$ cat config.mk
export PLATFORM = ihp-sg13g2
export DESIGN_NAME = cpu_boot_sequencer_flat
export DESIGN_NICKNAME = d
export VERILOG_FILES = /design/src/rtl/cpu_boot_sequencer_if.sv /design/src/rtl/cpu_boot_sequencer.sv /design/src/flat_wrapper.sv
export SDC_FILE = /design/constraint.sdc
export NUM_CORES = 1
export LEC_CHECK = 0
export BUFFER_PORTS_ARGS = -buffer_cell sg13g2_buf_2
export CAP_MARGIN = 0
export CORE_MARGIN = 22
export CORE_UTILIZATION = 47
export CTS_BUF_LIST = sg13g2_buf_4 sg13g2_buf_8
export DETAILED_ROUTE_END_ITERATION = 16
export PLACE_DENSITY = 0.67
export SYNTH_ARGS = -nofsm -noshare
export SYNTH_HDL_FRONTEND = slang
export SYNTH_SLANG_ARGS = --single-unit
$ cat constraint.sdc
create_clock -name clk -period 2.3 [get_ports clk]
set_input_delay 0.46 -clock clk [delete_from_list [all_inputs] [get_ports clk]]
set_output_delay 0.46 -clock clk [all_outputs]
set_load 0.1 [all_outputs]
$ cat src/rtl/cpu_boot_sequencer_if.sv
// Host byte channel plus CPU load/reset port of the boot sequencer.
// master = host/testbench side, slave = sequencer side.
interface cpu_boot_sequencer_if;
    logic       in_valid;
    logic [7:0] in_data;
    logic       in_ready;
    logic       cpu_reset;
    logic [7:0] cpu_input;
    logic [4:0] load_address;
    logic       load;
    logic       is_instruction;

    modport master (
        output in_valid, in_data,
        input  in_ready, cpu_reset, cpu_input,
        input  load_address, load, is_instruction
    );

    modport slave (
        input  in_valid, in_data,
        output in_ready, cpu_reset, cpu_input,
        output load_address, load, is_instruction
    );
endinterface

$ cat src/rtl/cpu_boot_sequencer.sv
// Framed byte-stream loader and run controller for the 8-bit CPU.
// Loads IMEM/DMEM with the CPU parked, then runs it for run_len cycles.
module cpu_boot_sequencer #(
    parameter int IMEM_DEPTH = 32,
    parameter int DMEM_DEPTH = 16
) (
    input  logic clk,
    input  logic reset,
    input  logic start,
    input  logic abort,
    cpu_boot_sequencer_if.slave bus,
    output logic busy,
    output logic done,
    output logic error
);

    typedef enum logic [3:0] {
        IDLE, HDR_I, HDR_D, HDR_R, LOAD_I,
        LOAD_D, SETTLE, RUN, DONE, ERROR
    } state_t;

    state_t     state, nxt;
    logic [5:0] n_instr;
    logic [4:0] n_data;
    logic [7:0] run_len;
    logic [7:0] run_cnt;
    logic [4:0] addr;
    logic       xfer, kill, busy_st;
    logic       last_i, last_d;

    always_comb begin
        xfer    = bus.in_valid & bus.in_ready;
        busy_st = (state != IDLE) && (state != DONE)
                  && (state != ERROR);
        kill    = abort & busy_st;
        last_i  = ({1'b0, addr} == (n_instr - 6'd1));
        last_d  = (addr == (n_data - 5'd1));
        nxt     = state;
        unique case (state)
            IDLE, DONE, ERROR:
                if (start && !abort) nxt = HDR_I;
            HDR_I:
                if (xfer) begin
                    if (bus.in_data == 8'd0 ||
                        bus.in_data > 8'(IMEM_DEPTH))
                        nxt = ERROR;
                    else
                        nxt = HDR_D;
                end
            HDR_D:
                if (xfer)
                    nxt = (bus.in_data > 8'(DMEM_DEPTH))
                          ? ERROR : HDR_R;
            HDR_R:
                if (xfer) nxt = LOAD_I;
            LOAD_I:
                if (xfer && last_i)
                    nxt = (n_data == 5'd0) ? SETTLE : LOAD_D;
            LOAD_D:
                if (xfer && last_d) nxt = SETTLE;
            SETTLE:
                nxt = RUN;
            RUN:
                if (run_cnt == 8'd1) nxt = DONE;
            default:
                nxt = IDLE;
        endcase
        if (kill) nxt = IDLE;
    end

    always_ff @(posedge clk) begin
        if (reset) begin
            state              <= IDLE;
            bus.in_ready       <= 1'b0;
            bus.cpu_reset      <= 1'b1;
            bus.load           <= 1'b0;
            bus.cpu_input      <= 8'd0;
            bus.load_address   <= 5'd0;
            bus.is_instruction <= 1'b0;
            busy               <= 1'b0;
            done               <= 1'b0;
            error              <= 1'b0;
            n_instr            <= 6'd0;
            n_data             <= 5'd0;
            run_len            <= 8'd0;
            run_cnt            <= 8'd0;
            addr               <= 5'd0;
        end else begin
            state         <= nxt;
            bus.in_ready  <= (nxt == HDR_I) || (nxt == HDR_D)
                             || (nxt == HDR_R) || (nxt == LOAD_I)
                             || (nxt == LOAD_D);
            bus.cpu_reset <= (nxt != RUN);
            busy          <= (nxt != IDLE) && (nxt != DONE)
                             && (nxt != ERROR);
            done          <= (nxt == DONE);
            error         <= (nxt == ERROR);
            bus.load      <= 1'b0;

            if (xfer && !kill) begin
                unique case (state)
                    HDR_I: n_instr <= bus.in_data[5:0];
                    HDR_D: n_data  <= bus.in_data[4:0];
                    HDR_R: begin
                        run_len <= bus.in_data;
                        addr    <= 5'd0;
                    end
                    LOAD_I: begin
                        bus.load           <= 1'b1;
                        bus.cpu_input      <= bus.in_data;
                        bus.load_address   <= addr;
                        bus.is_instruction <= 1'b1;
                        addr <= last_i ? 5'd0 : addr + 5'd1;
                    end
                    LOAD_D: begin
                        bus.load           <= 1'b1;
                        bus.cpu_input      <= bus.in_data;
                        bus.load_address   <= {1'b0, addr[3:0]};
                        bus.is_instruction <= 1'b0;
                        addr <= addr + 5'd1;
                    end
                    default: ;
                endcase
            end

            // run_len of 0 decrements through 255..1, giving 256 cycles
            if (state == SETTLE)
                run_cnt <= run_len;
            else if (state == RUN)
                run_cnt <= run_cnt - 8'd1;

            if (kill) begin
                n_instr <= 6'd0;
                n_data  <= 5'd0;
                run_len <= 8'd0;
                run_cnt <= 8'd0;
                addr    <= 5'd0;
            end
        end
    end

endmodule

$ cat src/flat_wrapper.sv
// flat-port wrapper written by rule: the top's interface ports become plain ports
module cpu_boot_sequencer_flat 
#(
    parameter int IMEM_DEPTH = 32,
    parameter int DMEM_DEPTH = 16
)
  (clk, reset, start, abort, busy, done, error, bus_in_valid, bus_in_data, bus_in_ready, bus_cpu_reset, bus_cpu_input, bus_load_address, bus_load, bus_is_instruction);
  cpu_boot_sequencer_if bus_i ();
  input  logic clk;
  input  logic reset;
  input  logic start;
  input  logic abort;
  output logic busy;
  output logic done;
  output logic error;
  input wire logic [$bits(bus_i.in_valid)-1:0] bus_in_valid;
  input wire logic [$bits(bus_i.in_data)-1:0] bus_in_data;
  output wire logic [$bits(bus_i.in_ready)-1:0] bus_in_ready;
  output wire logic [$bits(bus_i.cpu_reset)-1:0] bus_cpu_reset;
  output wire logic [$bits(bus_i.cpu_input)-1:0] bus_cpu_input;
  output wire logic [$bits(bus_i.load_address)-1:0] bus_load_address;
  output wire logic [$bits(bus_i.load)-1:0] bus_load;
  output wire logic [$bits(bus_i.is_instruction)-1:0] bus_is_instruction;
  assign bus_i.in_valid = bus_in_valid;
  assign bus_i.in_data = bus_in_data;
  assign bus_in_ready = bus_i.in_ready;
  assign bus_cpu_reset = bus_i.cpu_reset;
  assign bus_cpu_input = bus_i.cpu_input;
  assign bus_load_address = bus_i.load_address;
  assign bus_load = bus_i.load;
  assign bus_is_instruction = bus_i.is_instruction;
  cpu_boot_sequencer #(.IMEM_DEPTH(IMEM_DEPTH), .DMEM_DEPTH(DMEM_DEPTH)) u_core (.clk(clk), .reset(reset), .start(start), .abort(abort), .bus(bus_i), .busy(busy), .done(done), .error(error));
endmodule
# Word level (Yosys, flattened, before mapping)
# Index checks and enable logic that the tools add are counted.
# totals
register_bits	56
in_bits	13
output_inout_bits	20
wordCells	100
# classes
addsub	4
n_lt_le_gt_ge	2
n_eq_ne	24
mux	19
n_bitwise	3
reduce_logical	33
# ops
op	n
4-bit 2-to-1 mux	10
4-bit case mux with 8 select lines	1
4-bit by 3-bit equality test with 1-bit output, second input constant	6
4-bit by 2-bit equality test with 1-bit output, second input constant	4
4-bit equality test, second input constant	4
8-bit 2-to-1 mux	2
4-bit != test, second input constant	4
5-bit case mux with 3 select lines	1
2-bit AND reduction	6
5-bit case mux with 2 select lines	1
4-bit by 1-bit equality test with 1-bit output, second input constant	2
8-bit by 1-bit equality test with 1-bit output, second input constant	1
8-bit by 5-bit > comparator with 1-bit output, second input constant	1
8-bit by 6-bit > comparator with 1-bit output, second input constant	1
1-bit logical AND	8
8-bit logical NOT	1
4-bit nonzero test	2
8-bit by 1-bit subtractor with 8-bit output, second input constant	1
5-bit by 6-bit equality test with 1-bit output	1
2-bit OR reduction	3
6-bit by 1-bit subtractor with 6-bit output, second input constant	1
5-bit by 1-bit adder with 5-bit output, second input constant	1
5-bit equality test	1
5-bit logical NOT	1
14 further kinds	21

# Depth between registers and ports, before layout
# Gate-level depths: netlist of run 1.
# depth
depth_word	11
depth_mapped	8
depth_no_buf	7

# Worst setup path after synthesis of run 1
# Ideal clock, no wire load.
# synth_timing
path_kind	flip-flop to flip-flop
startpoint	reg u_core.bus.in_ready (netlist name)
endpoint	reg u_core.addr[4]
setup_time_ns	0.123
arrival_time_ns	1.467
required_time_ns	2.177
setup_slack_ns	0.710
stages_incl_launch_ff	7
path_buffers	0
synth_period_minus_slack_ns	1.590
path_cell_list	dfrbpq_1 > nand2_1 > nor4_2 > and4_1 > nand2_1 > xor2_1 > nor2_1
# synth_between
elab_chain_cells	3
# synth_lines
element	line_no	source
1-bit AND	cpu_boot_sequencer.sv:32	xfer = bus.in_valid & bus.in_ready;
1-bit logical AND	cpu_boot_sequencer.sv:100	if (xfer && !kill) begin
2-bit AND reduction (no line)	--	
to (signal assigned)	cpu_boot_sequencer.sv:113	addr <= last_i ? 5'd0 : addr + 5'd1;
to (signal assigned)	cpu_boot_sequencer.sv:120	addr <= addr + 5'd1;
to (decl)	cpu_boot_sequencer.sv:27	logic [4:0] addr;
# No other way between the ends.
# A chain may end at the register's enable or synchronous reset.

# Final worst setup path of run 1
# layout_timing
startpoint	in bus_in_data[1]
endpoint	reg u_core.busy
# layout_between
elab_chain_cells	9
elab_cells_between_ends	15
classes_between	order compare (2); eq/ne (2); mux (6); reduce/logical (5)
# layout_lines
element	line_no	source
from (decl)	flat_wrapper.sv:17	input wire logic [$bits(bus_i.in_data)-1:0] bus_in_data;
8-bit by 6-bit > comparator with 1-bit output / 8-bit logical NOT (equally long branches)	cpu_boot_sequencer.sv:45, cpu_boot_sequencer.sv:44	
1-bit logical OR	cpu_boot_sequencer.sv:44	if (bus.in_data == 8'd0 ||
4-bit 2-to-1 mux	cpu_boot_sequencer.sv:44	
4-bit 2-to-1 mux	cpu_boot_sequencer.sv:43	if (xfer) begin
4-bit case mux with 8 select lines (*)	cpu_boot_sequencer.sv:39	unique case (state)
4-bit 2-to-1 mux (*)	cpu_boot_sequencer.sv:68	if (kill) nxt = IDLE;
4-bit != test / 4-bit nonzero test (equally long branches)	cpu_boot_sequencer.sv:94	busy <= (nxt != IDLE) && (nxt != DONE)
1-bit logical AND	cpu_boot_sequencer.sv:94	
1-bit logical AND (*)	cpu_boot_sequencer.sv:95	&& (nxt != ERROR);
to (signal assigned)	cpu_boot_sequencer.sv:94	
to (decl)	cpu_boot_sequencer.sv:12	output logic busy,
# Every way passes the cells marked *; elsewhere a longest branch is shown, timed or not.

==> results of run 1 <==
==> cells by family after synthesis <==
logic type / count (synthesis) / share of synthesized area
compound gates: 79 / 0.136
xor+xnor: 11 / 0.0289
buf+inv: 23 / 0.0302
flops: 56 / 0.497
mux: 5 / 0.0164
other cells: 1 / 0.00131
simple gates: 181 / 0.290
==> worst max-delay path, stage by stage <==
cell	delay, ns
buf_2	0.10
or4_1	0.23
o21ai_1	0.14
nand3_1	0.15
o21ai_1	0.11
nand3_1	0.13
nor4_1	0.23
a21oi_1	0.13
==> through the flow <==
stage	instances	hold WS, ns	instance area (um^2)
2_1_floorplan	411	0.275	5920
3_3_place_gp	446	0.281	6220
3_5_place_dp	446	0.290	6220
4_1_cts	455	0.308	6350
5_1_grt	455	0.325	6350
6_report	455	0.306	6350
==> worst paths after layout <==
check,to,cells after the start,from
worst max register to register,u_core.busy,7,u_core.state[0]
worst min register to register,u_core.bus.cpu_input[1],2,u_core.bus.cpu_input[1]
worst max-delay path,u_core.busy,8,bus_in_data[1]
worst min-delay path,u_core.bus.cpu_input[1],2,u_core.bus.cpu_input[1]
==> layer usage <==
metal   share of wire  track usage  vias up  routed length, um
Metal1              -            -     1407                  -
Metal4          0.030            0        0                307
Metal5              0            0        -                  0
Metal3           0.43       0.0936       58               4390
Metal2           0.54        0.159     1166               5580
==> registers in the layout (all words and copies together), names as in the netlist, 4 cells and up <==
name                     count
u_core.addr                  5
u_core.bus.load_address      5
u_core.bus.cpu_input         8
u_core.run_len               8
u_core.state                 4
u_core.n_instr               6
u_core.n_data                5
u_core.run_cnt               8
==> power breakdown <==
| group | internal (mW) | switching [mW] | total, mW |
|---|---|---|---|
| Clock | 0.145 | 0.207 | 0.352 |
| Sequential | 1.31 | 0.00216 | 1.32 |
| Combinational | 0.0221 | 0.0644 | 0.0866 |
| Total | 1.48 | 0.274 | 1.75 |
==> layout make-up <==
type	count	area (um^2)	area share
clock buffers	9	131	0.0206
inverters	6	32.7	0.00514
multi-input cells	276	2600	0.410
flip-flops and latches	56	2740	0.432
tie cells	56	406	0.0640
repair buffers	52	435	0.0686
==> synthesized netlist by cell type (all sizes together) <==
master,count
nand4,4
buf,17
a21oi,46
nor2,25
nor4,4
dfrbpq,56
nand3,11
or3,6
a21o,3
o21ai,22
and4,6
a22oi,5
nand2,63
mux2,5
nand2b,32
tiehi,1
xnor2,8
nor2b,13
inv,6
a221oi,3
or4,3
nor3,8
xor2,3
nand3b,1
and2,5
==> results.py, run 1 <==
metrics = {
    "synth": {
        "ys.warnings.count": 1,
        "syn_area_per_cell_um2": 15.5,
        "yosys.area.top_type": "dfrbpq_1",
        "synth_top_area_share": 0.497,
        "synthDistinctLibCells": 30,
        "synth-seq-cells": 56,
        "synth_cells": 356,
        "seq_area_frac_synth": 0.497,
        "synth_area_leaders": "dfrbpq_1, nand2_1, a21oi_1",
        "netlist_area_um2": 5520,
    },
    "run": {
        "max_cap_violations": 0,
    },
    "clock_tree": {
        "root_buffer": "buf_4",
        "cts_tree": "built",
        "postCtsSetupBuffers": 0,
        "cts-buffers-inserted": 9,
        "clk_latency_ns": 0.24,
        "cts_max_path_buffers": 2,
        "ctsHoldBuffers": 0,
        "cts.sinks": 56,
        "ctsResizeCount": 0,
        "clkSlewWorstSetupHoldPaths_ns": 0.05,
        "htreeDepth": 3,
    },
    "drt": {
        "vias": 2631,
        "drt_first_pass_iters": 4,
        "postRouteAntennaNets": 0,
        "first_iter_violations": 132,
        "wirelength_um": 10300,
        "drt-wirelength-per-cell_um": 22.6,
        "viasPerCell": 5.78,
        "route.detailed.drc": 0,
    },
    "floorplanning": {
        "die_w_um": 152,
        "core_area_um2": 11400,
        "tapCellCount": 0,
        "io-pin-count": 33,
        "die_h_um": 152,
        "num_rows": 28,
        "start_util": 0.483,
        "die_area_um2": 23200,
    },
    "power": {
        "ir_drop_mv": 3.52,
        "power_density_nw_per_um2": 276,
        "leakage_nw": 338,
        "total_power_mw": 1.75,
    },
    "layout": {
        "final_cell_mix": "nand2_1, dfrbpq_1, tiehi",
        "syn_to_final_growth_pct": 15.1,
        "final_layout_size_suffix_gt1_frac": 0.0989,
        "nets": 470,
        "diodes": 0,
        "nFillCells": 653,
        "fin_util": 0.556,
        "final_common_cell": "nand2_1",
    },
    "sta": {
        "relSlewSlack": 0.810,
        "rsz0062_at_grt": "false",
        "worst_slack_ns": 0.736,
        "drv_fanout": 0,
        "skew_ns": 0.00887,
        "finalSetupViolations": 0,
        "tns_ns": 0,
        "hold_viol": 0,
        "drv_slew": 0,
        "period_share": 0.680,
        "worst_pin_slew_ns": 0.476,
        "fmax_ghz": 0.639,
        "fin_crit_ns": 1.56,
    },
    "global_routing": {
        "grt_pass1_wl_um": 16400,
        "track_usage": 0.0612,
        "grt_start_max_net_pins": 9,
        "grt_pass1_vias": 2608,
        "grt-ovfl-total": 0,
        "antenna_found_initial": 0,
    },
    "setup_path": {
        "cp_max_fo": 5,
        "start_kind": "input pin",
        "worstPathRequired_ns": 2.41,
        "cp-end-kind": "register",
        "worstSetupPathType": "input pin to register",
        "r2r_setup_slack_ns": 0.76,
        "critPathArrivalTime_ns": 1.68,
    },
    "place": {
        "hpwlAfterDp_um": 8050,
        "io_buffer_count": 32,
        "dpl_worst_slack_ns": 0.510,
        "gp_congestion": 0.494,
    },
    "worst_hold_path": {
        "hold_path.class": "register to register",
    },
    "status": {
        "status": "finished clean",
    },
}
Note: power is estimated with default switching activity, not from simulation.
==> run 2: changes to the inputs <==
- PLACE_DENSITY: 0.67 -> 0.7
- clock period: 2.3 -> 1.25 ns (I/O delays scaled with it)
==> run 2 against run 1 <==
Against the previous run:
- core utilization increased by 6.1 points
- the flow now finishes with violations (negative setup slack)
- combinational power increased by 120%
- clock skew decreased by 0.0024 ns
- via count increased by 11%
==> results.py, run 2 (synthesis results as in run 1) <==
metrics = {
    "clock_tree": {
        "cts_max_path_buffers": 2,
        "cts-buffers-inserted": 9,
        "clk_latency_ns": 0.23,
        "cts_tree": "built",
        "clkSlewWorstSetupHoldPaths_ns": 0.05,
        "cts.sinks": 56,
        "root_buffer": "buf_4",
        "htreeDepth": 3,
    },
    "setup_path": {
        "cp.buffers_inverters": 0,
        "worstReg2RegEnd": "u_core.bus.cpu_reset",
        "crit_slowest_cell": "dfrbpq_2",
        "cp-end-kind": "register",
        "crit_family": "simple AND/OR/NAND/NOR gates",
        "crit_chain": "or3_1 > mux2_1 > o21ai_1 > and4_1 > and4_1 > a221oi_1 > or4_1",
        "r2r_setup_slack_ns": -0.14,
        "slowest_delay_ns": 0.21,
        "crit_top_cell": "and4_1",
        "worstReg2RegStart": "u_core.n_instr[1]",
        "start_kind": "register",
        "critPathArrivalTime_ns": 1.51,
        "rr_worst_depth": 7,
        "worstPathRequired_ns": 1.37,
        "crit_path_start": "u_core.n_instr[1]",
        "cp_max_fo": 4,
        "worstSetupPathType": "register to register",
    },
    "sta": {
        "fin_crit_ns": 1.39,
        "period_share": 1.11,
        "fmax_ghz": 0.719,
        "rsz0062_at_grt": "true",
        "skew_ns": 0.00651,
        "drv_slew": 0,
        "relSlewSlack": 0.906,
        "drv_fanout": 0,
        "worst_slack_ns": -0.142,
        "finalSetupViolations": 7,
        "hold_viol": 0,
        "hold_ws_ns": 0.202,
        "worst_pin_slew_ns": 0.236,
    },
    "global_routing": {
        "grt_start_max_net_pins": 9,
        "antenna_found_initial": 0,
        "grt_pass1_wl_um": 17400,
        "track_usage": 0.0640,
        "grt_pass1_vias": 2851,
        "grt-ovfl-total": 0,
    },
    "place": {
        "gp_congestion": 0.492,
        "hpwlAfterDp_um": 8940,
        "io_buffer_count": 32,
        "dp_cells": 513,
    },
    "floorplanning": {
        "num_rows": 28,
        "die_area_um2": 23200,
        "die_w_um": 152,
        "tapCellCount": 0,
        "start_util": 0.483,
        "core_area_um2": 11400,
        "io-pin-count": 33,
        "die_h_um": 152,
    },
    "drt": {
        "route.detailed.drc": 0,
        "wirelength_um": 11100,
        "viasPerCell": 5.54,
        "vias": 2929,
        "drt-wirelength-per-cell_um": 21.0,
        "first_iter_violations": 184,
        "postRouteAntennaNets": 0,
        "drt_first_pass_iters": 6,
    },
    "layout": {
        "largest_registers": "u_core.bus.cpu_input x8, u_core.run_cnt x8, u_core.run_len x8",
        "final_layout_size_suffix_gt1_frac": 0.161,
        "fin_cells": 529,
        "final_cell_mix": "buf_1, nand2_1, tiehi",
        "multiInputGateArea_um2": 2650,
        "diodes": 0,
        "regArea_um2": 2760,
        "nets": 540,
        "syn_to_final_growth_pct": 27.6,
        "nFillCells": 649,
        "final_common_cell": "buf_1",
    },
    "power": {
        "power_density_nw_per_um2": 465,
        "ir_drop_mv": 4.39,
        "leakage_nw": 295,
        "total_power_mw": 3.28,
    },
    "status": {
        "violations": "negative setup slack",
        "status": "finished, violations left",
    },
    "run": {
        "max_cap_violations": 0,
    },
    "worst_hold_path": {
        "whs_path_depth": 2,
        "hold_path.class": "input pin to register",
        "hold_path.startpoint": "reset",
        "hold_end": "u_core.state[2]",
    },
}
-- run 2: report_power, final --
group          switching [mW]  total (mW)  internal (mW)
Combinational           0.130       0.193         0.0636
Sequential            0.00382        2.42           2.42
Clock                   0.384       0.661          0.276
-- run 2: worst reg2reg max path: stages (launching register included) --
cell	delay, ns
dfrbpq_2	0.21
or3_1	0.16
mux2_1	0.12
o21ai_1	0.13
and4_1	0.18
and4_1	0.16
a221oi_1	0.12
or4_1	0.18
-- run 2: timing repair --
item	CTS	global route
pin swaps	6	18
resized for setup	6	15
setup buffers	3	2
hold buffers	0	0
setup endpoints to repair	12	43
-- run 2: stage by stage --
| step | setup TNS [ns] | worst slack (ns) | area [um^2] | util |
|---|---|---|---|---|
| 2_1_floorplan | -0.175 | -0.0534 | 5930 | - |
| 3_3_place_gp | -1.42 | -0.231 | 6810 | 0.596 |
| 3_5_place_dp | -1.84 | -0.302 | 6810 | 0.596 |
| 4_1_cts | -0.692 | -0.144 | 7000 | 0.612 |
| 5_1_grt | -1.40 | -0.209 | 7040 | 0.616 |
| 6_report | -0.675 | -0.142 | 7040 | 0.616 |
-- run 2: how the worst max path moves through the flow --
stage                                       to  slack (ns)  cells past startpoint
after global placement             u_core.busy       -0.23                      9
final                     u_core.bus.cpu_reset       -0.14                      7
after detailed placement   u_core.bus.in_ready       -0.30                      9
after global routing      u_core.bus.cpu_reset       -0.21                      7
after CTS                 u_core.bus.cpu_reset       -0.14                      7
after floorplan           u_core.bus.cpu_reset       -0.05                      7
-- run 2: area by class of cell --
| class | instances | share of cell area |
|---|---|---|
| multi-input cells | 276 | 0.376 |
| tie cells | 56 | 0.0577 |
| clock buffers | 9 | 0.0185 |
| repair buffers | 122 | 0.148 |
| clock inverters | 4 | 0.00309 |
| inverters | 6 | 0.00464 |
| flip-flops and latches | 56 | 0.392 |
-- run 2: routing by layer --
| layer | wire length [um] | GRT usage | vias up |
|---|---|---|---|
| Metal5 | 0 | 0 | - |
| Metal2 | 6570 | 0.179 | 1298 |
| Metal4 | 316 | 0 | 0 |
| Metal1 | - | - | 1552 |
| Metal3 | 4220 | 0.0886 | 79 |
==> run 3: changes to the inputs <==
- PLACE_DENSITY: 0.7 -> 0.81
==> run 3 against run 2 <==
Against the previous run:
- the run still ends with negative setup slack unresolved
- non-clock buffer count up 12
- routed wire length up 3.0%
- first-iteration DRC count up 4.9%
- die area unchanged
- core utilization up 1.3 points
- sequential power about the same
- via count up 3.8%
- setup slack worse by 0.020 ns
- register-to-register slack worse by 0.02 ns
- total power about the same
- largest cell class unchanged
- highest routed layer is now Metal5
==> results.py, run 3 (synthesis results as in run 1) <==
metrics = {
    "clock_tree": {
        "clk_latency_ns": 0.24,
        "cts_max_path_buffers": 2,
        "root_buffer": "buf_4",
        "cts-buffers-inserted": 9,
        "cts_tree": "built",
        "clkSlewWorstSetupHoldPaths_ns": 0.05,
        "ctsHoldBuffers": 0,
        "cts.sinks": 56,
        "htreeDepth": 3,
    },
    "drt": {
        "drt_first_pass_iters": 5,
        "route.detailed.drc": 0,
        "drt-wirelength-per-cell_um": 21.2,
        "wirelength_um": 11400,
        "first_iter_violations": 193,
        "vias": 3040,
        "viasPerCell": 5.62,
        "postRouteAntennaNets": 0,
    },
    "sta": {
        "fmax_ghz": 0.709,
        "fin_crit_ns": 1.41,
        "relSlewSlack": 0.894,
        "hold_viol": 0,
        "rsz0062_at_grt": "true",
        "drv_fanout": 0,
        "tns_ns": -0.914,
        "skew_ns": 0.00553,
        "period_share": 1.13,
        "drv_slew": 0,
        "finalSetupViolations": 9,
        "worst_pin_slew_ns": 0.265,
        "worst_slack_ns": -0.161,
    },
    "layout": {
        "nets": 552,
        "fin_cells": 541,
        "final_layout_size_suffix_gt1_frac": 0.170,
        "syn_to_final_growth_pct": 30.3,
        "diodes": 0,
        "fin_area_um2": 7190,
        "final_cell_mix": "buf_1, nand2_1, tiehi",
        "largest_registers": "u_core.bus.cpu_input x8, u_core.run_cnt x8, u_core.run_len x8",
        "final_common_cell": "buf_1",
    },
    "setup_path": {
        "worstSetupPathType": "register to register",
        "critPathArrivalTime_ns": 1.54,
        "cp-end-kind": "register",
        "cp_max_fo": 4,
        "start_kind": "register",
        "worstPathRequired_ns": 1.38,
    },
    "place": {
        "gp_congestion": 0.543,
        "hpwlAfterDp_um": 9060,
        "placed_cell_area_um2": 6830,
        "io_buffer_count": 32,
        "dp_cells": 516,
    },
    "floorplanning": {
        "core_area_um2": 11400,
        "io-pin-count": 33,
        "die_w_um": 152,
        "tapCellCount": 0,
        "die_h_um": 152,
        "start_util": 0.483,
        "num_rows": 28,
        "die_area_um2": 23200,
    },
    "global_routing": {
        "grt-ovfl-total": 0,
        "grt_pass1_wl_um": 17500,
        "antenna_found_initial": 0,
        "grt_pass1_vias": 2890,
        "grt_start_max_net_pins": 9,
        "track_usage": 0.0655,
    },
    "status": {
        "violations": "negative setup slack",
        "status": "finished, violations left",
    },
    "run": {
        "max_cap_violations": 0,
    },
    "power": {
        "power_density_nw_per_um2": 456,
        "leakage_nw": 300,
        "ir_drop_mv": 4.81,
    },
    "worst_hold_path": {
        "hold_path.class": "input pin to register",
    },
}
run 3: changes by cell type in the layout (fill, tap and decap cells not counted), moves of 2 or more:
| cell | previous run | this run |
|---|---|---|
| a21oi_2 | 0 | 2 |
| buf_2 | 45 | 42 |
| a21oi_1 | 46 | 44 |
| dfrbpq_2 | 8 | 11 |
| nor4_1 | 2 | 0 |
| buf_8 | 3 | 5 |
| buf_1 | 70 | 85 |
| nor4_2 | 2 | 4 |
| nand2_1 | 61 | 59 |
| dfrbpq_1 | 48 | 45 |
| nand2_2 | 2 | 4 |
| buf_4 | 13 | 11 |
run 3: worst max-delay path, stage by stage (launching register included):
cell and delay [ns]:
dfrbpq_1 0.19, buf_2 0.08, or3_1 0.19, xor2_1 0.12, a21o_1 0.15, nand4_1 0.16, a221oi_1 0.26, buf_1 0.13
nor2b_1 0.03
run 3: path summary, 6_finish.rpt:
| path | cells past startpoint | endpoint | slack (ns) | from |
|---|---|---|---|---|
| max | 8 | u_core.error | -0.16 | u_core.n_data[2] |
| min | 2 | u_core.state[2] | 0.17 | reset |
| max reg2reg | 8 | u_core.error | -0.16 | u_core.n_data[2] |
| min reg2reg | 2 | u_core.bus.load_address[1] | 0.30 | u_core.bus.load_address[1] |
run 3: timing repair:
item | in CTS | in global routing
resized for setup | 5 | 26
cloned | 0 | 0
pin swaps | 7 | 18
setup endpoints to repair | 23 | 47
setup buffers | 4 | 9
run 3: layout make-up:
| cell class | count | area, um^2 |
|---|---|---|
| fill | 579 | 4240 |
| sequential | 56 | 2760 |
| multi-input combinational | 276 | 2690 |
| timing repair buffer | 134 | 1140 |
| tie | 56 | 406 |
| clock buffer | 9 | 131 |
| inverter | 6 | 34.5 |
| clock inverter | 4 | 21.8 |
run 3: power breakdown:
part / switching, mW / internal, mW
sequential: 0.00459 / 2.42
clock: 0.380 / 0.276
combinational: 0.131 / 0.0638
run 3: through the flow:
step / hold slack [ns] / power (mW) / setup WS (ns) / util
finish: 0.167 / 3.28 / -0.161 / 0.629
global route: 0.153 / 3.37 / -0.243 / 0.629
CTS: 0.155 / 3.28 / -0.117 / 0.616
detailed placement: 0.289 / 2.63 / -0.322 / 0.597
global placement: 0.285 / 2.63 / -0.241 / 0.597
floorplan: 0.275 / 2.56 / -0.0534 / -
run 3: metal layers:
metal	wire length, um	track usage	vias to the layer above
Metal1	-	-	1581
Metal2	6190	0.171	1334
Metal3	4680	0.0996	120
Metal4	551	0	5
Metal5	25	0	-
